$ cat src/rtl/shift_seq_pkg.sv
// Shared types and width constants for the shift sequencer.
//   shift_mode_t : request mode encoding (matches the 2-bit in_mode field)
//   state_t      : sequencer FSM states
//   DATA_W/AMT_W/N_W : operand, request-amount and shifter-amount widths
package shift_seq_pkg;

  localparam int DATA_W = 8;
  localparam int AMT_W  = 5;
  localparam int N_W    = 4;

  typedef enum logic [1:0] {
    SH_LSR = 2'b00,
    SH_ASR = 2'b01,
    SH_LSL = 2'b10,
    SH_ROR = 2'b11
  } shift_mode_t;

  typedef enum logic [1:0] {
    IDLE  = 2'd0,
    SHIFT = 2'd1,
    DONE  = 2'd2
  } state_t;

endpackage

$ cat src/rtl/shift_sequencer_if.sv
// Request/response handshake bundle of the shift sequencer.
//   in_valid/in_ready/in_data/in_amount/in_mode : request channel
//   out_valid/out_ready/out_data/out_passes     : result channel
//   master : the client issuing requests and consuming results
//   slave  : the sequencer
interface shift_sequencer_if;
  import shift_seq_pkg::*;

  logic              in_valid;
  logic              in_ready;
  logic [DATA_W-1:0] in_data;
  logic [AMT_W-1:0]  in_amount;
  logic [1:0]        in_mode;
  logic              out_valid;
  logic              out_ready;
  logic [DATA_W-1:0] out_data;
  logic [N_W-1:0]    out_passes;

  modport master (
    output in_valid, in_data, in_amount, in_mode, out_ready,
    input  in_ready, out_valid, out_data, out_passes
  );

  modport slave (
    input  in_valid, in_data, in_amount, in_mode, out_ready,
    output in_ready, out_valid, out_data, out_passes
  );

endinterface

$ cat src/rtl/shift_sequencer_amount_calc.sv
// Combinational amount decoder.
//   mode_i   : request mode (shift_mode_t encoding)
//   amount_i : requested shift amount 0..31
//   eff_o    : effective amount (rotate: amount mod 8, else min(amount, 8))
//   passes_o : shifter passes needed, max(1, ceil(eff / STEP_MAX))
module shift_amount_calc
  import shift_seq_pkg::*;
#(
  parameter int STEP_MAX = 7
) (
  input  logic [1:0]       mode_i,
  input  logic [AMT_W-1:0] amount_i,
  output logic [N_W-1:0]   eff_o,
  output logic [N_W-1:0]   passes_o
);

  // One extra bit so eff + STEP_MAX - 1 (at most 15) cannot wrap.
  logic [N_W:0] round_up;

  always_comb begin
    if (shift_mode_t'(mode_i) == SH_ROR) begin
      eff_o = {1'b0, amount_i[2:0]};
    end else if (amount_i >= AMT_W'(8)) begin
      // Any shift of 8 or more already flushes the whole byte.
      eff_o = N_W'(8);
    end else begin
      eff_o = amount_i[N_W-1:0];
    end

    round_up = {1'b0, eff_o} + (N_W+1)'(STEP_MAX - 1);

    // A zero amount still spends one pass with sh_n = 0.
    if (eff_o == '0) begin
      passes_o = N_W'(1);
    end else begin
      passes_o = N_W'(round_up / (N_W+1)'(STEP_MAX));
    end
  end

endmodule

$ cat src/rtl/shift_sequencer.sv
// Multi-cycle control stage around an external 8-bit funnel shifter.
//   clk, rst_n : clock, asynchronous active-low reset
//   bus        : request/result handshake (slave side)
//   sh_i/sh_n/sh_ar/sh_lr/sh_rot : drive the shifter inputs
//   sh_o       : shifter result, combinational from sh_*
// A request is split into passes of at most STEP_MAX positions; each pass
// feeds the accumulator through the shifter and captures the result.
module shift_sequencer
  import shift_seq_pkg::*;
#(
  parameter int STEP_MAX = 7
) (
  input  logic              clk,
  input  logic              rst_n,
  shift_sequencer_if.slave  bus,
  output logic [DATA_W-1:0] sh_i,
  output logic [N_W-1:0]    sh_n,
  output logic              sh_ar,
  output logic              sh_lr,
  output logic              sh_rot,
  input  logic [DATA_W-1:0] sh_o
);

  if (STEP_MAX < 1 || STEP_MAX > 8) begin : g_step_max_check
    $error("shift_sequencer: STEP_MAX must lie in 1..8");
  end

  localparam logic [N_W-1:0] STEP_N = N_W'(STEP_MAX);

  state_t            state_q, state_d;
  logic [DATA_W-1:0] acc_q, acc_d;
  logic [N_W-1:0]    rem_q, rem_d;
  shift_mode_t       mode_q, mode_d;
  logic [N_W-1:0]    pass_q, pass_d;
  logic [N_W-1:0]    target_q, target_d;
  logic              out_valid_q, out_valid_d;
  logic [DATA_W-1:0] out_data_q, out_data_d;
  logic [N_W-1:0]    out_passes_q, out_passes_d;

  logic [N_W-1:0]    eff;
  logic [N_W-1:0]    passes;
  logic [N_W-1:0]    step;

  shift_amount_calc #(
    .STEP_MAX (STEP_MAX)
  ) u_amount_calc (
    .mode_i   (bus.in_mode),
    .amount_i (bus.in_amount),
    .eff_o    (eff),
    .passes_o (passes)
  );

  // Never step past what is left, so remaining cannot underflow.
  assign step = (rem_q > STEP_N) ? STEP_N : rem_q;

  assign sh_i   = acc_q;
  assign sh_n   = (state_q == SHIFT) ? step : '0;
  assign sh_ar  = (state_q == SHIFT) && (mode_q == SH_ASR);
  assign sh_lr  = (state_q == SHIFT) && (mode_q == SH_LSL);
  assign sh_rot = (state_q == SHIFT) && (mode_q == SH_ROR);

  assign bus.in_ready   = (state_q == IDLE);
  assign bus.out_valid  = out_valid_q;
  assign bus.out_data   = out_data_q;
  assign bus.out_passes = out_passes_q;

  always_comb begin
    state_d      = state_q;
    acc_d        = acc_q;
    rem_d        = rem_q;
    mode_d       = mode_q;
    pass_d       = pass_q;
    target_d     = target_q;
    out_valid_d  = out_valid_q;
    out_data_d   = out_data_q;
    out_passes_d = out_passes_q;

    unique case (state_q)
      IDLE: begin
        if (bus.in_valid) begin
          acc_d    = bus.in_data;
          rem_d    = eff;
          mode_d   = shift_mode_t'(bus.in_mode);
          pass_d   = '0;
          target_d = passes;
          state_d  = SHIFT;
        end
      end
      SHIFT: begin
        acc_d  = sh_o;
        rem_d  = rem_q - step;
        pass_d = pass_q + N_W'(1);
        if (rem_d == '0) begin
          state_d      = DONE;
          out_valid_d  = 1'b1;
          out_data_d   = sh_o;
          out_passes_d = pass_q + N_W'(1);
        end
      end
      DONE: begin
        if (bus.out_ready) begin
          out_valid_d = 1'b0;
          state_d     = IDLE;
        end
      end
      default: begin
        state_d = IDLE;
      end
    endcase
  end

  always_ff @(posedge clk or negedge rst_n) begin
    if (!rst_n) begin
      state_q      <= IDLE;
      acc_q        <= '0;
      rem_q        <= '0;
      mode_q       <= SH_LSR;
      pass_q       <= '0;
      target_q     <= '0;
      out_valid_q  <= 1'b0;
      out_data_q   <= '0;
      out_passes_q <= '0;
    end else begin
      state_q      <= state_d;
      acc_q        <= acc_d;
      rem_q        <= rem_d;
      mode_q       <= mode_d;
      pass_q       <= pass_d;
      target_q     <= target_d;
      out_valid_q  <= out_valid_d;
      out_data_q   <= out_data_d;
      out_passes_q <= out_passes_d;
    end
  end

  // The pass count predicted at accept must match the passes actually run.
  a_pass_count: assert property (
    @(posedge clk) disable iff (!rst_n)
    (state_q == SHIFT && rem_d == '0) |-> (pass_d == target_q)
  );

endmodule

$ cat src/flat_wrapper.sv
// flat-port wrapper written by rule: the top's interface ports become plain ports
module shift_sequencer_flat import shift_seq_pkg::*;
#(
  parameter int STEP_MAX = 7
)
  (clk, rst_n, sh_i, sh_n, sh_ar, sh_lr, sh_rot, sh_o, bus_in_valid, bus_in_data, bus_in_amount, bus_in_mode, bus_out_ready, bus_in_ready, bus_out_valid, bus_out_data, bus_out_passes);
  shift_sequencer_if bus_i ();
  input  logic clk;
  input  logic rst_n;
  output logic [DATA_W-1:0] sh_i;
  output logic [N_W-1:0] sh_n;
  output logic sh_ar;
  output logic sh_lr;
  output logic sh_rot;
  input  logic [DATA_W-1:0] sh_o;
  input wire logic [$bits(bus_i.in_valid)-1:0] bus_in_valid;
  input wire logic [$bits(bus_i.in_data)-1:0] bus_in_data;
  input wire logic [$bits(bus_i.in_amount)-1:0] bus_in_amount;
  input wire logic [$bits(bus_i.in_mode)-1:0] bus_in_mode;
  input wire logic [$bits(bus_i.out_ready)-1:0] bus_out_ready;
  output wire logic [$bits(bus_i.in_ready)-1:0] bus_in_ready;
  output wire logic [$bits(bus_i.out_valid)-1:0] bus_out_valid;
  output wire logic [$bits(bus_i.out_data)-1:0] bus_out_data;
  output wire logic [$bits(bus_i.out_passes)-1:0] bus_out_passes;
  assign bus_i.in_valid = bus_in_valid;
  assign bus_i.in_data = bus_in_data;
  assign bus_i.in_amount = bus_in_amount;
  assign bus_i.in_mode = bus_in_mode;
  assign bus_i.out_ready = bus_out_ready;
  assign bus_in_ready = bus_i.in_ready;
  assign bus_out_valid = bus_i.out_valid;
  assign bus_out_data = bus_i.out_data;
  assign bus_out_passes = bus_i.out_passes;
  shift_sequencer #(.STEP_MAX(STEP_MAX)) u_core (.clk(clk), .rst_n(rst_n), .bus(bus_i), .sh_i(sh_i), .sh_n(sh_n), .sh_ar(sh_ar), .sh_lr(sh_lr), .sh_rot(sh_rot), .sh_o(sh_o));
endmodule
$ cat config.mk
export PLATFORM = asap7
export DESIGN_NAME = shift_sequencer_flat
export DESIGN_NICKNAME = d
export VERILOG_FILES = /design/src/rtl/shift_seq_pkg.sv /design/src/rtl/shift_sequencer_if.sv /design/src/rtl/shift_sequencer_amount_calc.sv /design/src/rtl/shift_sequencer.sv /design/src/flat_wrapper.sv
export SDC_FILE = /design/constraint.sdc
export NUM_CORES = 1
export LEC_CHECK = 0
export BUFFER_PORTS_ARGS = -buffer_cell BUFx2_ASAP7_75t_R
export CAP_MARGIN = 20
export CORE_MARGIN = 1.5
export CORE_UTILIZATION = 53
export CORNER = WC
export CTS_CLUSTER_SIZE = 24
export DETAILED_ROUTE_END_ITERATION = 12
export GPL_ROUTABILITY_DRIVEN = 0
export PLACE_DENSITY = 0.87
export SLEW_MARGIN = 20
export SYNTH_ARGS = -nofsm -noshare
export SYNTH_HDL_FRONTEND = slang
export SYNTH_SLANG_ARGS = --single-unit
$ cat constraint.sdc
# times in ps, capacitances in fF
create_clock -name clk -period 377 [get_ports clk]
set_input_delay 37.7 -clock clk [delete_from_list [all_inputs] [get_ports clk]]
set_output_delay 37.7 -clock clk [all_outputs]
set_load 2 [all_outputs]
==> qor.csv, run 1 <==
stage,metric,value,unit
status,status,completed,
critical_path,Critical Path RT,339,ps
timing,slew at the pin with the worst max-slew slack,218,ps
critical_path,R2R cell count,5,
detailed_routing,drt first pass iters,2,
global_routing,vias in the first global route,1986,
global_routing,gr ovfl total,0,
floorplanning,site row count,25,
logic_synthesis,share of the synthesized area in the top cell type,48.8,%
timing,Fin. Hold Viols,0,
detailed_routing,final WL,542,um
detailed_routing,via count,2004,
logic_synthesis,simple-gate share of the synthesized area,17.6,%
critical_path,WP depth,4,
cells_and_area,n_diodes,0,
clock_network,CTS tree,done,
timing,achievable clock frequency,2.73,GHz
critical_path,CP Capture Point,sh_lr,
cells_and_area,share of cells above drive strength 1,42.1,%
cells_and_area,Layout fillers,266,
logic_synthesis,YS warnings,1,
critical_path,Worst Setup End Kind,output pin,
clock_network,htree depth,2,
critical_path,CP peak stage delay,118,ps
critical_path,worst-path maximum fanout,6,
logic_synthesis,largest family of logic cells by synthesized area,compound AO/OA/AOI/OAI gates,
worst_hold_path,Min-Delay Startpoint,sh_o[6],
flow_run,maxcap violations,0,
cells_and_area,"commonest non-fill, non-tap cell in the layout",BUFx2,
timing,Tmin final,367,ps
global_routing,GRT Resource Usage Total,6.84,%
logic_synthesis,fraction of the mapped netlist area in adder cells,0,%
critical_path,worst setup path category,reg2out,
cells_and_area,most frequent cells in the layout,"BUFx2, DFFASRHQNx1, TIEHIx1, INVx1, AO21x1",
timing,period utilization,97.3,%
clock_network,CTS Root Cell,BUFx2,
critical_path,"CP delay by family, top",flip-flops,
global_routing,largest net degree at the start of global routing,34,
logic_synthesis,cell count after synthesis,189,
detailed_routing,DRC viols,0,
logic_synthesis,Compound-Gate Fraction of Synth Area,23.3,%
critical_path,RR Startpoint,u_core.state_q[0],
timing,worst setup margin,10.3,ps
logic_synthesis,xor/xnor share of the synthesized area,0.625,%
logic_synthesis,"top cells by area, synth","DFFASRHQNx1, AO21x1, OA21x2",
clock_network,# clock sinks,33,
timing,Total Neg Setup Slack,0,ps
timing,max_slew headroom,32.0,%
critical_path,Worst EP arrival,329,ps
detailed_routing,drt initial violations,17,
critical_path,R2R Setup Slk,12,ps
placed_design,port bufs,54,
clock_network,clk buf depth,2,
floorplanning,die area,99.2,um^2
timing,Max Clock Skew,6.34,ps
cells_and_area,Area Overhead vs Synth,31.5,%
logic_synthesis,Mapped Avg Cell Area,0.136,um^2
critical_path,CP Buf/Inv Count,2,
critical_path,FF-to-FF End,u_core.bus.out_passes[2],
cells_and_area,Final nets,317,
clock_network,"Clk Latency, worst-skew pair",75,ps
worst_hold_path,worst hold path class,in2reg,
logic_synthesis,Netlist cell types,25,
critical_path,CP max-delay cell,DFFASRHQNx1,
floorplanning,Ports,56,
floorplanning,Die X,9.96,um
critical_path,startpoint types,flip-flop,
floorplanning,Core ar.,46.7,um^2
detailed_routing,wire per inst,1.59,um
placed_design,DP Wirelength,414,um
detailed_routing,Vias/cell,5.89,
global_routing,first-pass GRT wire length,876,um
placed_design,Setup WS pre-CTS,21.5,ps
power,Pleak,0.318,uW
detailed_routing,antenna-violating nets left,0,
logic_synthesis,sequential area share after synthesis,48.8,%
timing,final setup vio count,0,
power,maximum VDD drop,3.36,mV
timing,Final Max Slew Viols,0,
critical_path,CP cell instances,INVx4 -> AND2x4 -> AND3x1 -> BUFx2,
floorplanning,Initial Util,55.0,%
logic_synthesis,Mapped Area,25.7,um^2
power,Pwr Density,14600,mW/mm^2
floorplanning,chip height,9.96,um
logic_synthesis,"FF+latch count, synth",33,
critical_path,Critical Path Source,u_core.state_q[0],
clock_network,total CTS buffers,5,
logic_synthesis,biggest area consumer among synthesized cells,DFFASRHQNx1,
clock_network,CTS clock-pin slew for the worst setup and hold paths,46,ps
[final cells by class]
| cell class | instances | area, um^2 | share of cell area, % |
|---|---|---|---|
| Timing Repair Buffer | 73 | 5.50 | 16.3 |
| Clock buffer | 7 | 0.612 | 1.81 |
| Sequential cell | 33 | 12.5 | 37.1 |
| Tie cell | 34 | 1.49 | 4.41 |
| Multi-Input combinational cell | 112 | 10.8 | 32.0 |
| Inverter | 31 | 1.40 | 4.15 |
| Tap cell | 50 | 1.46 | 4.32 |
[cells by family after synthesis]
logic type	Yosys count
AO/OA/AOI/OAI	60
AND/OR/NAND/NOR	51
buffers and inverters	42
other	2
XOR/XNOR	1
flip-flops	33
[per-layer routing]
metal | wire length (um) | global-route usage (%) | vias up
M1 | - | - | 776
M4 | 47 | 2.51 | 54
M2 | 177 | 12.7 | 1037
M7 | 0 | 0 | -
M6 | 0 | 0 | 0
M5 | 55 | 4.13 | 0
M3 | 262 | 14.0 | 137
[Yosys cell counts]
cell type,n
AND2x2,12
AND3x1,14
AO21x1,27
AO21x2,1
AO22x1,1
AO32x1,3
AOI21x1,1
AOI22x1,1
BUFx2,5
BUFx3,4
BUFx6f,2
DFFASRHQNx1,33
INVx1,30
INVx4,1
NAND2x1,14
NOR2x1,3
OA21x2,20
OA22x2,1
OAI21x1,5
OR2x2,2
OR2x4,2
OR3x1,4
TIEHIx1,1
TIELOx1,1
XOR2x2,1
[timing repair]
| item | CTS | global route |
|---|---|---|
| pin swaps | 1 | 3 |
| hold endpoints to repair | 33 | 0 |
| setup endpoints to repair | 7 | 5 |
| hold buffers | 4 | 0 |
| setup buffers | 6 | 3 |
| resized for setup | 4 | 3 |
[sequential cells by signal, summed over array words and instances (netlist names)]
name and cells:
u_core.bus.out_data 8, u_core.bus.out_valid 1, u_core.sh_i 8, u_core.pass_q 4, u_core.state_q 2, u_core.mode_q 2, u_core.rem_q 4, u_core.bus.out_passes 4
[worst min-delay path: cells and delay by family]
kind / cells / cell delay (ps)
buffers and inverters: 1 / 24
AOI/OAI and AO/OA: 1 / 26
and+or+nand+nor: 1 / 29
[worst min-delay path by stage]
stage                                   to  slack [ps]  depth (start not counted)
floorplan           u_core.bus.out_data[0]           9                          0
global placement          u_core.mode_q[0]          77                          2
detailed placement        u_core.mode_q[0]          77                          2
CTS                 u_core.bus.out_data[6]          10                          3
global route        u_core.bus.out_data[0]           7                          3
finish              u_core.bus.out_data[6]          13                          3
[power by group]
group	internal (uW)	switching (uW)	total [uW]	leakage [uW]
registers	139	24.3	163	0.0783
clock network	19.5	25.5	45.1	0.00896
logic	144	139	283	0.231
total	302	188	491	0.318
[per-stage QoR]
| step | hold slack [ps] | instance area [um^2] | cells | utilization (%) | total power, uW |
|---|---|---|---|---|---|
| global route | 6.99 | 33.8 | 340 | 72.3 | 511 |
| global placement | 76.8 | 32.0 | 321 | 68.7 | 429 |
| floorplan | 9.45 | 27.1 | 221 | - | 378 |
| CTS | 9.65 | 33.5 | 338 | 71.9 | 489 |
| finish | 12.6 | 33.8 | 340 | 72.3 | 491 |
| detailed placement | 77.1 | 32.0 | 321 | 68.7 | 433 |
Note: power is estimated with default switching activity, not from simulation.
==> run 2: changes to the inputs <==
PLACE_DENSITY = 0.84   (was 0.87)
==> run 2 against run 1 <==
  * Combinational power hardly changed
  * Non-clock buffer count stayed put
  * Sequential power hardly changed
  * Power hardly changed
  * Routed wire length is 2.6% lower
  * Setup slack better by 0.33 ps
  * Critical path type unchanged
  * Critical endpoint is now sh_ar
==> qor.csv, run 2 (synthesis results as in run 1) <==
stage,metric,value,unit
critical_path,Critical Path RT,339,ps
cells_and_area,register area,12.5,um^2
floorplanning,Ports,56,
detailed_routing,DRC viols,0,
cells_and_area,most frequent cells in the layout,"BUFx2, DFFASRHQNx1, TIEHIx1, INVx1, AO21x1",
timing,Max Clock Skew,6.97,ps
floorplanning,Die X,9.96,um
timing,slew at the pin with the worst max-slew slack,218,ps
clock_network,CTS tree,done,
global_routing,gr ovfl total,0,
power,Sw Share,38.3,%
floorplanning,chip height,9.96,um
critical_path,Worst EP arrival,329,ps
cells_and_area,Layout fillers,257,
critical_path,Worst Setup End Kind,output pin,
detailed_routing,final WL,528,um
floorplanning,Initial Util,55.0,%
worst_hold_path,worst hold path class,in2reg,
detailed_routing,M3 WL,254,um
detailed_routing,Vias/cell,5.90,
placed_design,Post-Place Cell Area,32.3,um^2
detailed_routing,via count,2007,
timing,RSZ-0062 raised after global routing,true,
clock_network,CTS Root Cell,BUFx2,
clock_network,# clock sinks,33,
cells_and_area,Post-Route Utilization,72.4,%
timing,Final Max Slew Viols,0,
clock_network,CTS clock-pin slew for the worst setup and hold paths,45,ps
power,maximum VDD drop,3.30,mV
power,sw power,188,uW
detailed_routing,drt initial violations,44,
power,Pleak,0.320,uW
timing,Tmin final,366,ps
power,clock share of power,9.0,%
global_routing,largest net degree at the start of global routing,34,
detailed_routing,M4 wire length,54,um
cells_and_area,"commonest non-fill, non-tap cell in the layout",BUFx2,
detailed_routing,drt first pass iters,2,
critical_path,worst setup path category,reg2out,
global_routing,first-pass GRT wire length,884,um
detailed_routing,routed length on M2,166,um
timing,final setup vio count,0,
cells_and_area,Final Instance Area,33.8,um^2
timing,max_slew headroom,32.0,%
floorplanning,die area,99.2,um^2
clock_network,"Clk Latency, worst-skew pair",74,ps
cells_and_area,multi-input logic area,10.8,um^2
detailed_routing,antenna-violating nets left,0,
floorplanning,Core ar.,46.7,um^2
power,combinational share of power,57.8,%
timing,period utilization,97.2,%
cells_and_area,Final nets,317,
detailed_routing,wire per inst,1.55,um
status,status,completed,
power,share of power burned in registers,33.1,%
critical_path,startpoint types,flip-flop,
floorplanning,site row count,25,
cells_and_area,Area Overhead vs Synth,31.6,%
timing,Fin. Hold Viols,0,
critical_path,worst-path maximum fanout,8,
clock_network,clk buf depth,2,
power,Pwr Density,14500,mW/mm^2
global_routing,GRT Resource Usage Total,6.79,%
cells_and_area,n_diodes,0,
power,Internal,303,uW
placed_design,port bufs,54,
clock_network,htree depth,2,
cells_and_area,share of cells above drive strength 1,42.1,%
flow_run,maxcap violations,0,
timing,achievable clock frequency,2.73,GHz
clock_network,total CTS buffers,5,
global_routing,vias in the first global route,1978,
placed_design,DP Wirelength,410,um
[run 2: cell count changes in the layout (fill, tap and decap cells not counted)]
cell	before	now
BUFx2	73	70
BUFx3	4	8
BUFx4f	1	0
[run 2: final timing paths]
check                                         start                       end  slack, ps  cells past startpoint
max                               u_core.state_q[1]                     sh_ar         11                      4
min                                         sh_o[4]    u_core.bus.out_data[4]         13                      3
max reg2reg                       u_core.state_q[0]            u_core.sh_i[6]         15                      6
min reg2reg                u_core.bus.out_passes[2]  u_core.bus.out_passes[2]        101                      2
max in group asynchronous                     rst_n           u_core.rem_q[0]        302                      2
min in group asynchronous                     rst_n    u_core.bus.out_data[5]         19                      2
[run 2: final cells by class]
class / instances / area share (%)
clock buffer: 7 / 1.81
inverter: 31 / 4.15
multi-input combinational: 112 / 32.0
sequential: 33 / 37.0
tap: 50 / 4.32
tie: 34 / 4.40
timing repair buffer: 73 / 16.3
[run 2: power by group through the flow]
stage | registers (uW) | clock network (uW) | logic (uW)
3_5_place_dp | 167 | 0 | 270
3_3_place_gp | 166 | 0 | 268
4_1_cts | 163 | 45.0 | 280
6_report | 163 | 44.4 | 284
5_1_grt | 165 | 47.6 | 300
2_1_floorplan | 165 | 0 | 213
[run 2: critical path: stages, from the launching register on]
cell,delay (ps)
DFFASRHQNx1,118
BUFx3,42
AND2x4,35
AND3x1,27
BUFx2,32
[run 2: metal layers]
layer  vias up  GRT usage, %  part of all wire, %
M1         776             -                    -
M2        1032          13.4                   31
M3         154          13.3                   48
M4          45          2.83                   10
M5           0          3.83                  9.8
M6           0             0                    0
M7           -             0                    0
[run 2: stage by stage]
| step | setup TNS [ps] | total power [uW] | setup WS, ps | instances | hold WS [ps] |
|---|---|---|---|---|---|
| 2_1_floorplan | 0 | 378 | 39.9 | 221 | 9.45 |
| 3_3_place_gp | 0 | 433 | 27.8 | 324 | 77.2 |
| 3_5_place_dp | 0 | 437 | 21.3 | 324 | 77.5 |
| 4_1_cts | 0 | 488 | 0.0169 | 339 | 12.5 |
| 5_1_grt | -0.349 | 512 | -0.307 | 340 | 9.69 |
| 6_report | 0 | 491 | 10.6 | 340 | 13.1 |
[run 2: timing repair]
item / 4_1_cts / 5_1_grt
hold buffers: 4 / 0
gates cloned: 0 / 0
setup buffers: 4 / 1
setup endpoints to repair: 7 / 15
resized for setup: 1 / 7
hold endpoints to repair: 23 / 0
